$ cat src/rtl/kbd_fifo_mmio.sv
// Keyboard receive FIFO with memory-mapped KBSR/KBDR for the eLC-3 I/O page.
// Optional interrupt request and IE bit are built only when KBD_FIFO_IRQ_EN is defined.
module kbd_fifo_mmio #(
  parameter int unsigned DATA_W    = 8,
  parameter int unsigned DEPTH     = 16,
  parameter logic [15:0] KBSR_ADDR = 16'hFE00,
  parameter logic [15:0] KBDR_ADDR = 16'hFE02
) (
  input  logic              Clk,
  input  logic              Reset_N,
  input  logic              KeyValid,
  input  logic [DATA_W-1:0] KeyData,
  input  logic [15:0]       Address,
  input  logic              MIO_EN,
  input  logic              R_W,
  input  logic [15:0]       Data_In,
  output logic [15:0]       Data_Out,
  output logic              Hit,
  output logic              Irq
);

  localparam int unsigned PTR_W = $clog2(DEPTH);
  localparam int unsigned CNT_W = PTR_W + 1;

  logic [DATA_W-1:0] mem_q [DEPTH];
  logic [PTR_W-1:0]  wr_ptr_q, wr_ptr_d;
  logic [PTR_W-1:0]  rd_ptr_q, rd_ptr_d;
  logic [CNT_W-1:0]  count_q, count_d;
  logic              ovf_q, ovf_d;
  logic              acc_q;
  logic [15:0]       data_out_q, data_out_d;
  logic              ie_c;

  logic acc_kbdr_c, rd_kbsr_c, wr_kbsr_c;
  logic empty_c, full_c, pop_first_c, pop_c, push_c, ovf_set_c;
  logic [15:0] kbsr_c;
  logic unused_c;

  assign acc_kbdr_c = MIO_EN & ~R_W & (Address == KBDR_ADDR);
  assign rd_kbsr_c  = MIO_EN & ~R_W & (Address == KBSR_ADDR);
  assign wr_kbsr_c  = MIO_EN &  R_W & (Address == KBSR_ADDR);
  assign Hit        = MIO_EN & ((Address == KBSR_ADDR) | (Address == KBDR_ADDR));
  assign empty_c    = (count_q == CNT_W'(0));
  assign full_c     = (count_q == CNT_W'(DEPTH));
  assign kbsr_c     = {~empty_c, ie_c, ovf_q, 5'b0, 8'(count_q)};
  assign unused_c   = ^Data_In;
  assign Data_Out   = data_out_q;

  // Next-state: a held KBDR read pops only on its first cycle; a pop frees room for a same-cycle push
  always_comb begin
    pop_first_c = acc_kbdr_c & ~acc_q;
    pop_c       = pop_first_c & ~empty_c;
    push_c      = KeyValid & (~full_c | pop_c);
    ovf_set_c   = KeyValid & full_c & ~pop_c;
    wr_ptr_d    = wr_ptr_q;
    rd_ptr_d    = rd_ptr_q;
    count_d     = count_q;
    ovf_d       = ovf_q;
    data_out_d  = 16'h0000;

    if (push_c) wr_ptr_d = wr_ptr_q + PTR_W'(1);
    if (pop_c)  rd_ptr_d = rd_ptr_q + PTR_W'(1);
    case ({push_c, pop_c})
      2'b10:   count_d = count_q + CNT_W'(1);
      2'b01:   count_d = count_q - CNT_W'(1);
      default: count_d = count_q;
    endcase

    if (wr_kbsr_c && Data_In[13]) ovf_d = 1'b0;
    if (ovf_set_c)                ovf_d = 1'b1;

    if (rd_kbsr_c) begin
      data_out_d = kbsr_c;
    end else if (acc_kbdr_c) begin
      if (pop_first_c) data_out_d = pop_c ? 16'(mem_q[rd_ptr_q]) : 16'h0000;
      else             data_out_d = data_out_q;
    end
  end

  always_ff @(posedge Clk or negedge Reset_N) begin
    if (!Reset_N) begin
      wr_ptr_q   <= '0;
      rd_ptr_q   <= '0;
      count_q    <= '0;
      ovf_q      <= 1'b0;
      acc_q      <= 1'b0;
      data_out_q <= 16'h0000;
    end else begin
      wr_ptr_q   <= wr_ptr_d;
      rd_ptr_q   <= rd_ptr_d;
      count_q    <= count_d;
      ovf_q      <= ovf_d;
      acc_q      <= acc_kbdr_c;
      data_out_q <= data_out_d;
    end
  end

  // Storage array carries no reset; entries are only read once written
  always_ff @(posedge Clk) begin
    if (push_c) mem_q[wr_ptr_q] <= KeyData;
  end

`ifdef KBD_FIFO_IRQ_EN
  logic ie_q, ie_d;
  logic irq_q, irq_d;

  always_comb begin
    ie_d  = wr_kbsr_c ? Data_In[14] : ie_q;
    irq_d = ie_d & (count_d != CNT_W'(0));
  end

  always_ff @(posedge Clk or negedge Reset_N) begin
    if (!Reset_N) begin
      ie_q  <= 1'b0;
      irq_q <= 1'b0;
    end else begin
      ie_q  <= ie_d;
      irq_q <= irq_d;
    end
  end

  assign ie_c = ie_q;
  assign Irq  = irq_q;
`else
  assign ie_c = 1'b0;
  assign Irq  = 1'b0;
`endif

endmodule

$ cat config.mk
export PLATFORM = asap7
export DESIGN_NAME = kbd_fifo_mmio
export DESIGN_NICKNAME = d
export VERILOG_FILES = /design/src/rtl/kbd_fifo_mmio.sv
export SDC_FILE = /design/constraint.sdc
export NUM_CORES = 1
export LEC_CHECK = 0
export BUFFER_PORTS_ARGS = -buffer_cell BUFx2_ASAP7_75t_R
export CAP_MARGIN = 40
export CORE_ASPECT_RATIO = 1.1
export CORE_MARGIN = 1
export CORE_UTILIZATION = 60
export CORNER = TC
export CTS_CLUSTER_SIZE = 10
export DETAILED_ROUTE_END_ITERATION = 16
export GPL_TIMING_DRIVEN = 0
export HOLD_SLACK_MARGIN = 6.0
export PLACE_DENSITY = 0.91
export SLEW_MARGIN = 20
export SYNTH_ARGS = -nofsm -noshare
export SYNTH_HDL_FRONTEND = slang
export SYNTH_SLANG_ARGS = --single-unit
export TNS_END_PERCENT = 30
$ cat constraint.sdc
# times in ps, capacitances in fF
create_clock -name Clk -period 450 [get_ports Clk]
set_input_delay 45 -clock Clk [delete_from_list [all_inputs] [get_ports Clk]]
set_output_delay 45 -clock Clk [all_outputs]
set_load 3 [all_outputs]
Word-level counts from Yosys, hierarchy flattened
Memories as Yosys holds them, arrays and structs flattened.
Index checks and enable logic that the tools add are counted.
{"block": "word_totals", "mem_bits_rw": 128, "output_inout_bits": 18, "ff_bits": 31, "n_memories": 1, "in_bits": 45, "word_cells": 48}
{"memory": "mem_q", "words": 16, "width": 8, "rd": 1, "rd_clocked_by_memory_dff": 0, "write_ports": 1, "line_no": "25", "text": "logic [DATA_W-1:0] mem_q [DEPTH];"}
{"block": "classes", "n_bitwise": 18, "muxes": 9, "n_eq_ne": 6, "reduce_logical": 4, "n_addsub": 4}
{"op": "$mux 16", "count": 3}
{"op": "$eq 16x16->1 const B", "count": 2}
{"op": "$and 1x1->1", "count": 11}
{"op": "$pmux 5 s2", "count": 1}
{"op": "$add 4x1->4 const B", "count": 2}
{"op": "$mux 8", "count": 1}
{"op": "$add 5x1->5 const B", "count": 1}
{"op": "$eq 5x5->1 const B", "count": 1}
{"op": "$logic_not 5->1", "count": 1}
{"op": "$not 1->1", "count": 5}
{"op": "$sub 5x1->5 const B", "count": 1}
{"op": "$mux 1", "count": 4}
{"op": "$reduce_bool 2->1", "count": 2}
{"op": "$ne 3x1->1 const B", "count": 1}
{"op": "$eq 2x1->1 const B", "count": 1}
{"op": "$eq 2x2->1 const B", "count": 1}
{"op": "$or 1x1->1", "count": 2}
{"op": "$logic_and 1x1->1", "count": 1}

Depth between registers and ports, before layout
Gate-level depths: netlist of run 1.
{"block": "logic_depth", "depth_word": 9, "mapped_depth": 10, "depth_no_buf": 10}

Worst setup path after synthesis of run 1
OpenSTA, ideal clock, no wires.
{"block": "synth_timing", "path_type": "register to register", "start": "reg count_q[3]", "end": "reg count_q[3]", "n_path_buf": 0, "stages_incl_launch_ff": 11, "required_time_ps": 441.3, "period_less_slack_ps": 349.2, "slack_ps": 100.8, "setup_time_ps": 8.7, "arrival_time_ps": 340.5, "path_cell_list": "DFFASRHQNx1 -> AND4x1 -> NAND2x1 -> AND5x2 -> FAx1 -> INVx1 -> FAx1 -> INVx1 -> AND4x1 -> AO21x1 -> XNOR2x2"}
{"block": "synth_via", "elab_chain_len": 7, "word_cells_on_any_way": 13, "classes_between": "add/sub (2); eq/ne (3); mux (1); bitwise (5); reduce/logical (2)"}
{"item": "start: declaration", "line_no": "28", "text": "logic [CNT_W-1:0] count_q, count_d;"}
{"item": "start signal: assignment", "line_no": "91", "text": "count_q <= count_d;"}
{"item": "$logic_not 5->1", "line_no": "43", "text": "assign empty_c = (count_q == CNT_W'(0));"}
{"item": "$not 1->1", "line_no": "52", "text": "pop_c = pop_first_c & ~empty_c;"}
{"item": "$and 1x1->1", "line_no": "52"}
{"item": "$or 1x1->1", "line_no": "53", "text": "push_c = KeyValid & (~full_c | pop_c);"}
{"item": "$and 1x1->1", "line_no": "53"}
{"item": "$eq 2x1->1 / $eq 2x2->1 (equally long branches)", "line_no": "63", "text": "case ({push_c, pop_c})"}
{"item": "$pmux 5 s2 / $reduce_bool 2->1 (equally long branches)"}
Several ways; a longest one is shown, not always the timed one.
A chain may end at the register's enable or synchronous reset.

Worst setup path after layout of run 1
{"block": "layout_timing", "start": "reg count_q[2]", "end": "reg count_q[3]"}
The elaborated chain is that of the path after synthesis.

==> results of run 1 <==
worst max-delay path, delay by kind of cell, from the launching register on:
family                   cells  cell delay (ps)
AO/OA/AOI/OAI                1               24
XOR/XNOR                     1               30
adder cells (fa/ha/maj)      2               66
AND/OR/NAND/NOR              4              128
buffers and inverters        2               34
flip-flops                   1               75
worst max path at each step:
stage                    start  slack (ps)         end  cells after the start
CTS                 count_q[2]          72  count_q[3]                     10
finish              count_q[2]          69  count_q[3]                     10
floorplan           count_q[3]         101  count_q[3]                     10
detailed placement  count_q[3]          81  count_q[3]                     10
global route        count_q[2]          58  count_q[3]                     10
global placement    count_q[3]          86  count_q[3]                     10
through the flow:
step	std cells	hold WS [ps]	total power [mW]	util
after floorplan	861	23.8	1.37	-
after global placement	1002	57.2	1.43	0.658
after detailed placement	1002	58.0	1.44	0.658
after CTS	1051	7.78	1.86	0.699
after global routing	1053	6.91	1.92	0.700
final	1053	11.3	1.87	0.700
power by group through the flow:
| stage | clock network, mW | logic, mW | registers [mW] |
|---|---|---|---|
| 6_report | 0.424 | 0.575 | 0.872 |
| 5_1_grt | 0.438 | 0.599 | 0.882 |
| 4_1_cts | 0.424 | 0.569 | 0.871 |
| 3_5_place_dp | 0 | 0.561 | 0.882 |
| 3_3_place_gp | 0 | 0.553 | 0.880 |
| 2_1_floorplan | 0 | 0.508 | 0.867 |
routing by layer:
layer  up-vias  global-route usage
M5           4              0.0372
M3         621               0.243
M4          91              0.0353
M6           0                   0
M1        2960                   -
M2        4167               0.271
M7           -                   0
repair_timing:
action                    4_1_cts  5_1_grt
gates resized for setup         0        0
hold endpoints to repair       71        2
hold buffers                   17        2
registers in the layout, summed over array words and instances (netlist names):
signal,flops
Data_Out,10
acc_q,1
count_q,5
mem_q,128
ovf_q,1
rd_ptr_q,4
wr_ptr_q,4
logic make-up (layout without fill, tap and decap cells):
logic type | after synthesis | in the layout | share of synthesized area
other cells | 2 | 32 | 0.000808
flops | 153 | 153 | 0.432
buf+inv | 166 | 256 | 0.0968
fa+ha+maj | 2 | 2 | 0.00377
compound gates | 226 | 226 | 0.221
simple gates | 272 | 272 | 0.230
xor+xnor | 10 | 10 | 0.0149
cell type report:
class,count,area share
Clock buffer,27,0.0458
Buffer,72,0.0519
Tap cell,102,0.0242
Sequential cell,153,0.381
Timing Repair Buffer,58,0.0344
Inverter,94,0.0335
Tie cell,32,0.0114
Multi-Input combinational cell,510,0.414
Clock inverter,5,0.00368
layout by cell type, fill, tap and decap left out, types with 2 or more instances in the layout:
| cell type | Yosys | final |
|---|---|---|
| BUFx24 | 0 | 3 |
| INVx3 | 0 | 2 |
| AND2x2 | 3 | 3 |
| AO21x1 | 97 | 97 |
| OA33x2 | 16 | 16 |
| BUFx10 | 0 | 19 |
| INVx1 | 94 | 94 |
| AO31x2 | 2 | 2 |
| AND5x2 | 2 | 2 |
| AO32x1 | 3 | 3 |
| NAND2x1 | 100 | 100 |
| BUFx2 | 42 | 103 |
| DFFHQNx1 | 128 | 128 |
| DFFASRHQNx1 | 25 | 25 |
| BUFx3 | 19 | 19 |
| OR4x1 | 6 | 6 |
| TIELOx1 | 1 | 7 |
| FAx1 | 2 | 2 |
| NAND3x1 | 2 | 2 |
| AND3x1 | 29 | 29 |
| OR2x2 | 7 | 7 |
| OA211x2 | 64 | 64 |
| INVx5 | 0 | 3 |
| OA21x2 | 27 | 27 |
| BUFx4 | 1 | 2 |
| OAI22x1 | 8 | 8 |
| AO21x2 | 8 | 8 |
| NOR2x1 | 95 | 95 |
| BUFx4f | 1 | 2 |
| OR3x1 | 7 | 7 |
| TIEHIx1 | 1 | 25 |
| AND4x1 | 17 | 17 |
| BUFx6f | 8 | 8 |
| XNOR2x2 | 8 | 8 |
==> metrics, run 1 <==
footprint of the multi-input gates=50.9 µm²; Tmin final=381 ps; CTS tree=built; Post-Syn Area per Cell=0.130 µm²; final instance area=123 µm²; Fill cells=747; hold_sp=KeyData[6]; crit path max-delay cell type=DFFASRHQNx1; RSZ-0062 raised after global routing=false; GP Congestion=0.655; Place WS=81.3 ps; yosys warns=1; WL M4=315 µm; Clock Power Share=0.227; Area growth syn-to-layout=13.5%; final worst setup slack=69.3 ps; Worst Path Max Fanout=5; total track usage=0.120; Sequential cell area=46.8 µm²; clk sinks=153; reg2reg setup slack=69 ps; WL M2=777 µm; most common cell in the netlist=DFFHQNx1; num ports=63; PortBufs=39; core box area=175 µm²; sequential share of power=0.466; Tightest Hold Check Type=in -> reg; ys async rst share=0.163; synthesized flop and latch total=153; Top Metal Used=M6; vias per std cell=7.45; worst setup path category=reg -> reg; Final Hold Vio Count=0; die area=238 µm²; Final period util=0.846; largest net degree at the start of global routing=26; drt total wl=2.31 mm; CTS Buffer Depth=2; Worst-path clk slew=16 ps; Post-CTS Setup Inserts=0; detailed placer's ending HPWL=1.65 mm; internal cell power=1.32 mW; Synth top cells by count=DFFHQNx1, NAND2x1, AO21x1; FMAX=2630 MHz; M3 WL=1.13 mm; CTS buffer count=17; vias in the first global route=7057; Final #Nets=985; top cell type's share of synthesized area=0.345; Yosys cell types=38; switching fraction of total power=0.295; status=complete, no violations; Max rail drop VDD=4730 µV; vias=7843; Routed WL per cell=2.20 µm; first-pass GRT wire length=3.59 mm; initial DRC count=270; Hold EP=mem_q[9][6]; hold depth=3; H-Tree Depth=4; post-synthesis cell area=108 µm²; Starting Density=0.617; CP cell instances=AND4x1 -> NAND2x1 -> AND5x2 -> FAx1 -> INVx1 -> FAx1 -> INVx1 -> AND4x1 -> AO21x1 -> XNOR2x2; DRC viols=0; Die H=16.1 µm; Max stage delay on crit path=75 ps; share of layout cells above drive strength 1=0.318; cell count of the worst reg-to-reg path=10; Clk Latency, worst-skew pair=86 ps; measured slew at the worst slew-check pin=106 ps; element type at the critical path end=flop; sequential fraction of the synthesis area=0.432; Slew Limit Fails=0; Cell Rows=51; Worst Path Required=514 ps; CTS root buf=BUFx4; Overflow after GRT=0; Sw Pwr=0.552 mW; die width=14.8 µm; startpoint types=flop; Clock Skew=7.09 ps; Static Leak=106 nW; diode count=0; PwrDens=15200 nW/µm²; slew margin rel.=0.668; Reg2Reg Capture Point=count_q[3]; detailed-router iteration count before antenna repair=4; combinational share of power=0.307; Routed Antenna Nets=0; setup_tns=0 ps; biggest area consumer among synthesized cells=DFFHQNx1; launch point of the worst reg-to-reg path=count_q[2]; main flop type after synthesis=DFFHQNx1; # setup viols final=0; Max Cap Violations=0; Synth Instances=831; Crit path arrival time=445 ps; top area cells in the synthesized netlist=DFFHQNx1, DFFASRHQNx1, NAND2x1; Placed Area=115 µm²
Note: power is estimated with default switching activity, not from simulation.
==> run 2: changes to the inputs <==
--- a/config.mk
+++ b/config.mk
@@ -9,13 +9,13 @@
 export CAP_MARGIN = 40
 export CORE_ASPECT_RATIO = 1.1
 export CORE_MARGIN = 1
-export CORE_UTILIZATION = 60
+export CORE_UTILIZATION = 55
 export CORNER = TC
 export CTS_CLUSTER_SIZE = 10
 export DETAILED_ROUTE_END_ITERATION = 16
 export GPL_TIMING_DRIVEN = 0
 export HOLD_SLACK_MARGIN = 6.0
-export PLACE_DENSITY = 0.91
+export PLACE_DENSITY = 0.89
 export SLEW_MARGIN = 20
 export SYNTH_ARGS = -nofsm -noshare
 export SYNTH_HDL_FRONTEND = slang
==> constraint.sdc (replaced) <==
# times in ps, capacitances in fF
create_clock -name Clk -period 330 [get_ports Clk]
set_input_delay 33 -clock Clk [delete_from_list [all_inputs] [get_ports Clk]]
set_output_delay 33 -clock Clk [all_outputs]
set_load 3 [all_outputs]
==> run 2 against run 1 <==
Net effect: the run now ends with negative setup slack unresolved; via count is 2.9% higher; register-to-register slack worse by 71 ps; count of clock-buffer cells in the layout stayed put; utilization is 5.4 points lower; largest power group unchanged.
==> metrics, run 2 (synthesis results as in run 1) <==
final worst setup slack=-1.48 ps (-70.8 ps); Cell Rows=54 (+5.9%); H-Tree Depth=4 (unchanged); Area growth syn-to-layout=16.1%; Routed WL per cell=2.28 µm (+3.7%); CP top delay family=simple AND/OR/NAND/NOR gates; Max rail drop VDD=5720 µV (+21%); largest net degree at the start of global routing=26 (unchanged); diode count=0 (unchanged); Clock Power Share=0.231 (+0.004); vias per std cell=7.44 (-0.13%); num ports=63 (unchanged); final instance area=126 µm² (+2.3%); Overall Power=2.61 mW (+40%); Tightest Hold Check Type=in -> reg; Worst Path Required=394 ps (-120 ps); Starting Density=0.557 (-0.0602); RSZ-0062 raised after global routing=true; initial DRC count=287 (+6.3%); share of layout cells above drive strength 1=0.341 (+0.0233); Final #Nets=1011 (+2.6%); combinational share of power=0.316 (+0.009); GP Congestion=0.617 (-5.9%); Worst-path clk slew=16 ps (about the same); CP bufs+invs=2 (unchanged); failing checks=negative setup slack; most common cell after layout, fill and taps aside=DFFHQNx1; Worst Path Max Fanout=3 (-2); DRC viols=0 (unchanged); sequential share of power=0.452 (-0.014); Die H=16.7 µm (+3.9%); M3 WL=1.28 mm (+13%); first-pass GRT wire length=3.71 mm (+3.3%); CTS tree=built; element type at the critical path end=flop; Tmin final=331 ps (-49.2 ps); PwrDens=20800 nW/µm² (+37%); die width=15.4 µm (+3.8%); Final period util=1.00 (+0.158); total track usage=0.116 (-0.00408); worst setup path category=reg -> reg; Routed Antenna Nets=0 (unchanged); die area=257 µm² (+7.9%); vias in the first global route=7197 (+2.0%); detailed placer's ending HPWL=1.68 mm (+1.9%); CTS buffer count=17 (unchanged); footprint of the multi-input gates=51.0 µm² (+0.32%); Top reg by flops=mem_q; status=complete, but fails checks; detailed-router iteration count before antenna repair=4 (unchanged); CTS Buffer Depth=2 (unchanged); CTS root buf=BUFx4; drt total wl=2.47 mm (+6.9%); placed instance count=1008 (+0.60%); hold slack=8.22 ps (-3.07 ps); startpoint types=flop; CP cell instances=AND4x2 -> NAND2x2 -> AND5x2 -> FAx1 -> INVx1 -> FAx1 -> INVx1 -> AND4x1 -> AO21x1 -> XNOR2x2; FMAX=3020 MHz (+15%); Max Cap Violations=0 (unchanged); Final Hold Vio Count=0 (unchanged); Max stage delay on crit path=60 ps (-15 ps); Clk Latency, worst-skew pair=87 ps (about the same); Slew Limit Fails=0 (unchanged); Sequential cell area=46.8 µm² (unchanged); core box area=194 µm² (+11%); commonest non-fill, non-tap cells in the layout=DFFHQNx1, BUFx2, NAND2x1, AO21x1, NOR2x1; crit path max-delay cell type=DFFASRHQNx1; Placed Area=116 µm² (+0.15%); WL M4=325 µm (+3.2%); switching fraction of total power=0.293 (-0.00182); vias=8071 (+2.9%); clk sinks=153 (unchanged); Post-Layout Cell Count=1085 (+3.0%); WL M2=783 µm (+0.77%); Crit path arrival time=396 ps (-49 ps); Fill cells=846 (+13%); measured slew at the worst slew-check pin=119 ps (+13.2 ps); PortBufs=39 (unchanged); Clock Skew=6.72 ps (-0.369 ps); Sw Pwr=0.767 mW (+39%); Overflow after GRT=0 (unchanged); max reg flops=128 (unchanged); Static Leak=110 nW (+3.5%); internal cell power=1.85 mW (+40%); # setup viols final=1 (+1); slew margin rel.=0.627 (-0.0413)
[run 2: cell count changes in the layout (fill, tap and decap cells not counted), moves of 2 or more]
cell,delta
BUFx2,+14
BUFx3,+10
INVx5,-3
AND4x1,-2
AND4x2,+2
BUFx6f,+2
INVx3,+2
NAND2x1,-2
NAND2x2,+2
[run 2: worst reg2reg max path, stage delays in order (launching register included)]
cell         delay (ps)
DFFASRHQNx1          60
AND4x2               46
NAND2x2              13
AND5x2               28
FAx1                 29
INVx1                19
FAx1                 30
INVx1                15
AND4x1               19
AO21x1               23
XNOR2x2              29
[run 2: metrics by stage]
step           setup TNS [ps]  setup slack, ps  utilization
3_5_place_dp             -155            -34.7        0.594
4_1_cts                 -8.16            -8.16        0.642
5_1_grt                 -12.3            -11.7        0.646
6_report                -1.48            -1.48        0.646
2_1_floorplan           -13.2            -13.2            -
3_3_place_gp             -121            -32.4        0.594
[run 2: per-layer routing]
| metal | GRT usage | up-vias | part of all wire |
|---|---|---|---|
| M3 | 0.250 | 698 | 0.52 |
| M6 | 0 | 0 | 0 |
| M7 | 0 | - | 0 |
| M4 | 0.0310 | 87 | 0.13 |
| M1 | - | 3013 | - |
| M2 | 0.251 | 4271 | 0.32 |
| M5 | 0.0310 | 2 | 0.032 |
[run 2: final cells by class]
class                           instances  share of cell area
Clock inverter                          5             0.00325
Multi-Input combinational cell        510               0.406
Buffer                                 72              0.0516
Tap cell                              108              0.0251
Timing Repair Buffer                   84              0.0501
Clock buffer                           27              0.0473
Sequential cell                       153               0.372
Tie cell                               32              0.0111
Inverter                               94              0.0327
[run 2: power groups by stage]
stage               clock, mW  sequential [mW]  combinational, mW
global route            0.619             1.19              0.859
detailed placement          0             1.20              0.765
floorplan                   0             1.18              0.692
global placement            0             1.20              0.753
finish                  0.604             1.18              0.827
CTS                     0.601             1.18              0.806
[run 2: worst paths after layout]
path	from	endpoint	slack (ps)	cells after the start
setup / recovery	count_q[0]	count_q[3]	-1	10
hold / removal	KeyData[4]	mem_q[2][4]	8	4
setup reg to reg	count_q[0]	count_q[3]	-1	10
hold reg to reg	ovf_q	Data_Out[13]	57	1
max in group asynchronous	Reset_N	rd_ptr_q[2]	283	4
min in group asynchronous	Reset_N	acc_q	10	4
[run 2: repair_timing]
action / in CTS / in global routing
endpoints found under the setup margin: 31 / 10
hold buffers: 31 / 2
setup buffers: 8 / 4
gates resized for setup: 2 / 5
endpoints found under the hold margin: 79 / 2
pin swaps: 4 / 5
==> run 3: changes to the inputs <==
--- a/config.mk
+++ b/config.mk
@@ -7,15 +7,15 @@
 export LEC_CHECK = 0
 export BUFFER_PORTS_ARGS = -buffer_cell BUFx2_ASAP7_75t_R
 export CAP_MARGIN = 40
-export CORE_ASPECT_RATIO = 1.1
+export CORE_ASPECT_RATIO = 2
 export CORE_MARGIN = 1
-export CORE_UTILIZATION = 55
+export CORE_UTILIZATION = 60
 export CORNER = TC
 export CTS_CLUSTER_SIZE = 10
 export DETAILED_ROUTE_END_ITERATION = 16
 export GPL_TIMING_DRIVEN = 0
 export HOLD_SLACK_MARGIN = 6.0
-export PLACE_DENSITY = 0.89
+export PLACE_DENSITY = 0.91
 export SLEW_MARGIN = 20
 export SYNTH_ARGS = -nofsm -noshare
 export SYNTH_HDL_FRONTEND = slang
==> constraint.sdc (replaced) <==
# times in ps, capacitances in fF
create_clock -name Clk -period 380 [get_ports Clk]
set_input_delay 38 -clock Clk [delete_from_list [all_inputs] [get_ports Clk]]
set_output_delay 38 -clock Clk [all_outputs]
set_load 3 [all_outputs]
==> run 3 against run 2 <==
Net effect: non-clock buffer count is 11 lower; sequential power fell by 13%; the run now ends clean; global-route usage increased by 0.79 points; critical path depth unchanged; via count down 0.53%; count of clock-buffer cells in the layout decreased by 6; critical endpoint unchanged; register-to-register slack improved by 13 ps; flip-flop and latch count is the same; first-iteration DRC count down 5.2%; utilization rose by 5.8 points; clock power is 17% lower; power is 15% lower.
==> metrics, run 3 (synthesis results as in run 1) <==
Slew Limit Fails=0 (unchanged); Final Hold Vio Count=0 (unchanged); total track usage=0.124 (+0.00788); vias in the first global route=7417 (+3.1%); largest net degree at the start of global routing=26 (unchanged); PwrDens=17800 nW/µm² (-15%); commonest non-fill, non-tap cells in the layout=DFFHQNx1, BUFx2, NAND2x1, AO21x1, NOR2x1; crit path max-delay cell type=DFFASRHQNx1; detailed-router iteration count before antenna repair=4 (unchanged); GP Congestion=0.619 (+0.31%); initial DRC count=272 (-5.2%); share of layout cells above drive strength 1=0.329 (-0.0116); Final #Nets=1000 (-1.1%); worst setup path category=reg -> reg; Die H=21.0 µm (+26%); Worst Path Max Fanout=5 (+2); setup_tns=0 ps (+1.48 ps); Max rail drop VDD=6900 µV (+21%); detailed placer's ending HPWL=1.71 mm (+1.9%); CTS buffer count=17 (unchanged); slew margin rel.=0.662 (+0.0355); Static Leak=108 nW (-2.3%); Overflow after GRT=0 (unchanged); Crit path arrival time=439 ps (+43 ps); Worst Path Required=450 ps (+55 ps); diode count=0 (unchanged); FMAX=2710 MHz (-10%); Clock Skew=6.54 ps (-0.177 ps); Max Cap Violations=0 (unchanged); Max stage delay on crit path=74 ps (+14 ps); Overall Power=2.23 mW (-15%); Tmin final=369 ps (+37.3 ps); core box area=179 µm² (-8.2%); CTS root buf=BUFx4; vias=8028 (-0.53%); Tightest Hold Check Type=in -> reg; Cell Rows=70 (+30%); Starting Density=0.606 (+0.0494); final worst setup slack=11.2 ps (+12.7 ps); DRC viols=0 (unchanged); CP cell instances=AND4x2 -> NAND2x1 -> AND5x2 -> FAx1 -> INVx1 -> FAx1 -> INVx1 -> AND4x1 -> AO21x1 -> XNOR2x2; element type at the critical path end=flop; drt total wl=2.46 mm (-0.49%); Top reg by flops=mem_q; die width=11.5 µm (-25%); final instance area=126 µm² (about the same); PortBufs=39 (unchanged); clk sinks=153 (unchanged); CTS tree=built; Place WS=8.00 ps (+42.7 ps); Clk Latency, worst-skew pair=86 ps (about the same); Worst-path clk slew=18 ps (+2 ps); H-Tree Depth=4 (unchanged); startpoint types=flop; num ports=63 (unchanged); Routed WL per cell=2.22 µm (-2.4%); die area=241 µm² (-6.1%); max reg flops=128 (unchanged); status=complete, no violations; Placed Area=116 µm² (+0.81%); CTS Buffer Depth=2 (unchanged); measured slew at the worst slew-check pin=108 ps (-11.4 ps); first-pass GRT wire length=3.77 mm (+1.7%); vias per std cell=7.26 (-2.4%); Final period util=0.971 (-0.0339); Area growth syn-to-layout=16.1% (about the same); most common cell after layout, fill and taps aside=DFFHQNx1; # setup viols final=0 (-1); Routed Antenna Nets=0 (unchanged); RSZ-0062 raised after global routing=false
==> run 3: report_power, final <==
group	switching [mW]	internal [mW]	total (mW)
Sequential	0.174	0.858	1.03
Clock	0.209	0.291	0.500
Combinational	0.302	0.397	0.699
Total	0.685	1.55	2.23
==> run 3: metal layers <==
metal	wire, µm	global-route usage	part of all wire	vias to the layer above
M6	0	0	0	0
M1	-	-	-	2990
M5	121	0.0474	0.049	2
M4	292	0.0279	0.12	110
M7	0	0	0	-
M3	1300	0.276	0.53	738
M2	742	0.249	0.30	4188
==> run 3: repair_timing <==
action                     in CTS  in global routing
resized for setup               0                  1
hold buffers                   28                  2
setup endpoints to repair       0                  1
setup buffers                   0                  4
hold endpoints to repair       78                  7
==> run 3: final cells by class <==
type                            instances  area (µm²)
Timing Repair Buffer                   73        5.38
Fill cell                             753        52.9
Tie cell                               32        1.40
Clock inverter                         11        1.75
Tap cell                              140        4.08
Sequential cell                       153        46.8
Multi-Input combinational cell        510        50.9
Buffer                                 72        6.37
Clock buffer                           21        4.88
Inverter                               94        4.11
==> run 3: final timing paths <==
kind | endpoint | startpoint | slack [ps] | cells past startpoint
max in group asynchronous | Data_Out[3] | Reset_N | 331 | 4
min reg2reg | Data_Out[15] | Data_Out[15] | 58 | 1
min | wr_ptr_q[0] | KeyValid | 7 | 3
max | count_q[3] | count_q[2] | 11 | 10
max reg2reg | count_q[3] | count_q[2] | 11 | 10
min in group asynchronous | Data_Out[13] | Reset_N | 14 | 4
==> run 3: through the flow <==
step	util	hold WS (ps)	std cells
after global placement	0.652	57.2	1040
after CTS	0.701	6.14	1100
final	0.704	7.31	1106
after floorplan	-	16.8	861
after global routing	0.704	7.13	1106
after detailed placement	0.652	58.4	1040
==> run 3: worst max-delay path, delay by kind of cell (launching register included) <==
family          cells  cell delay [ps]
simple gates        4              118
flops               1               74
fa+ha+maj           2               69
buf+inv             2               37
xor+xnor            1               29
compound gates      1               23
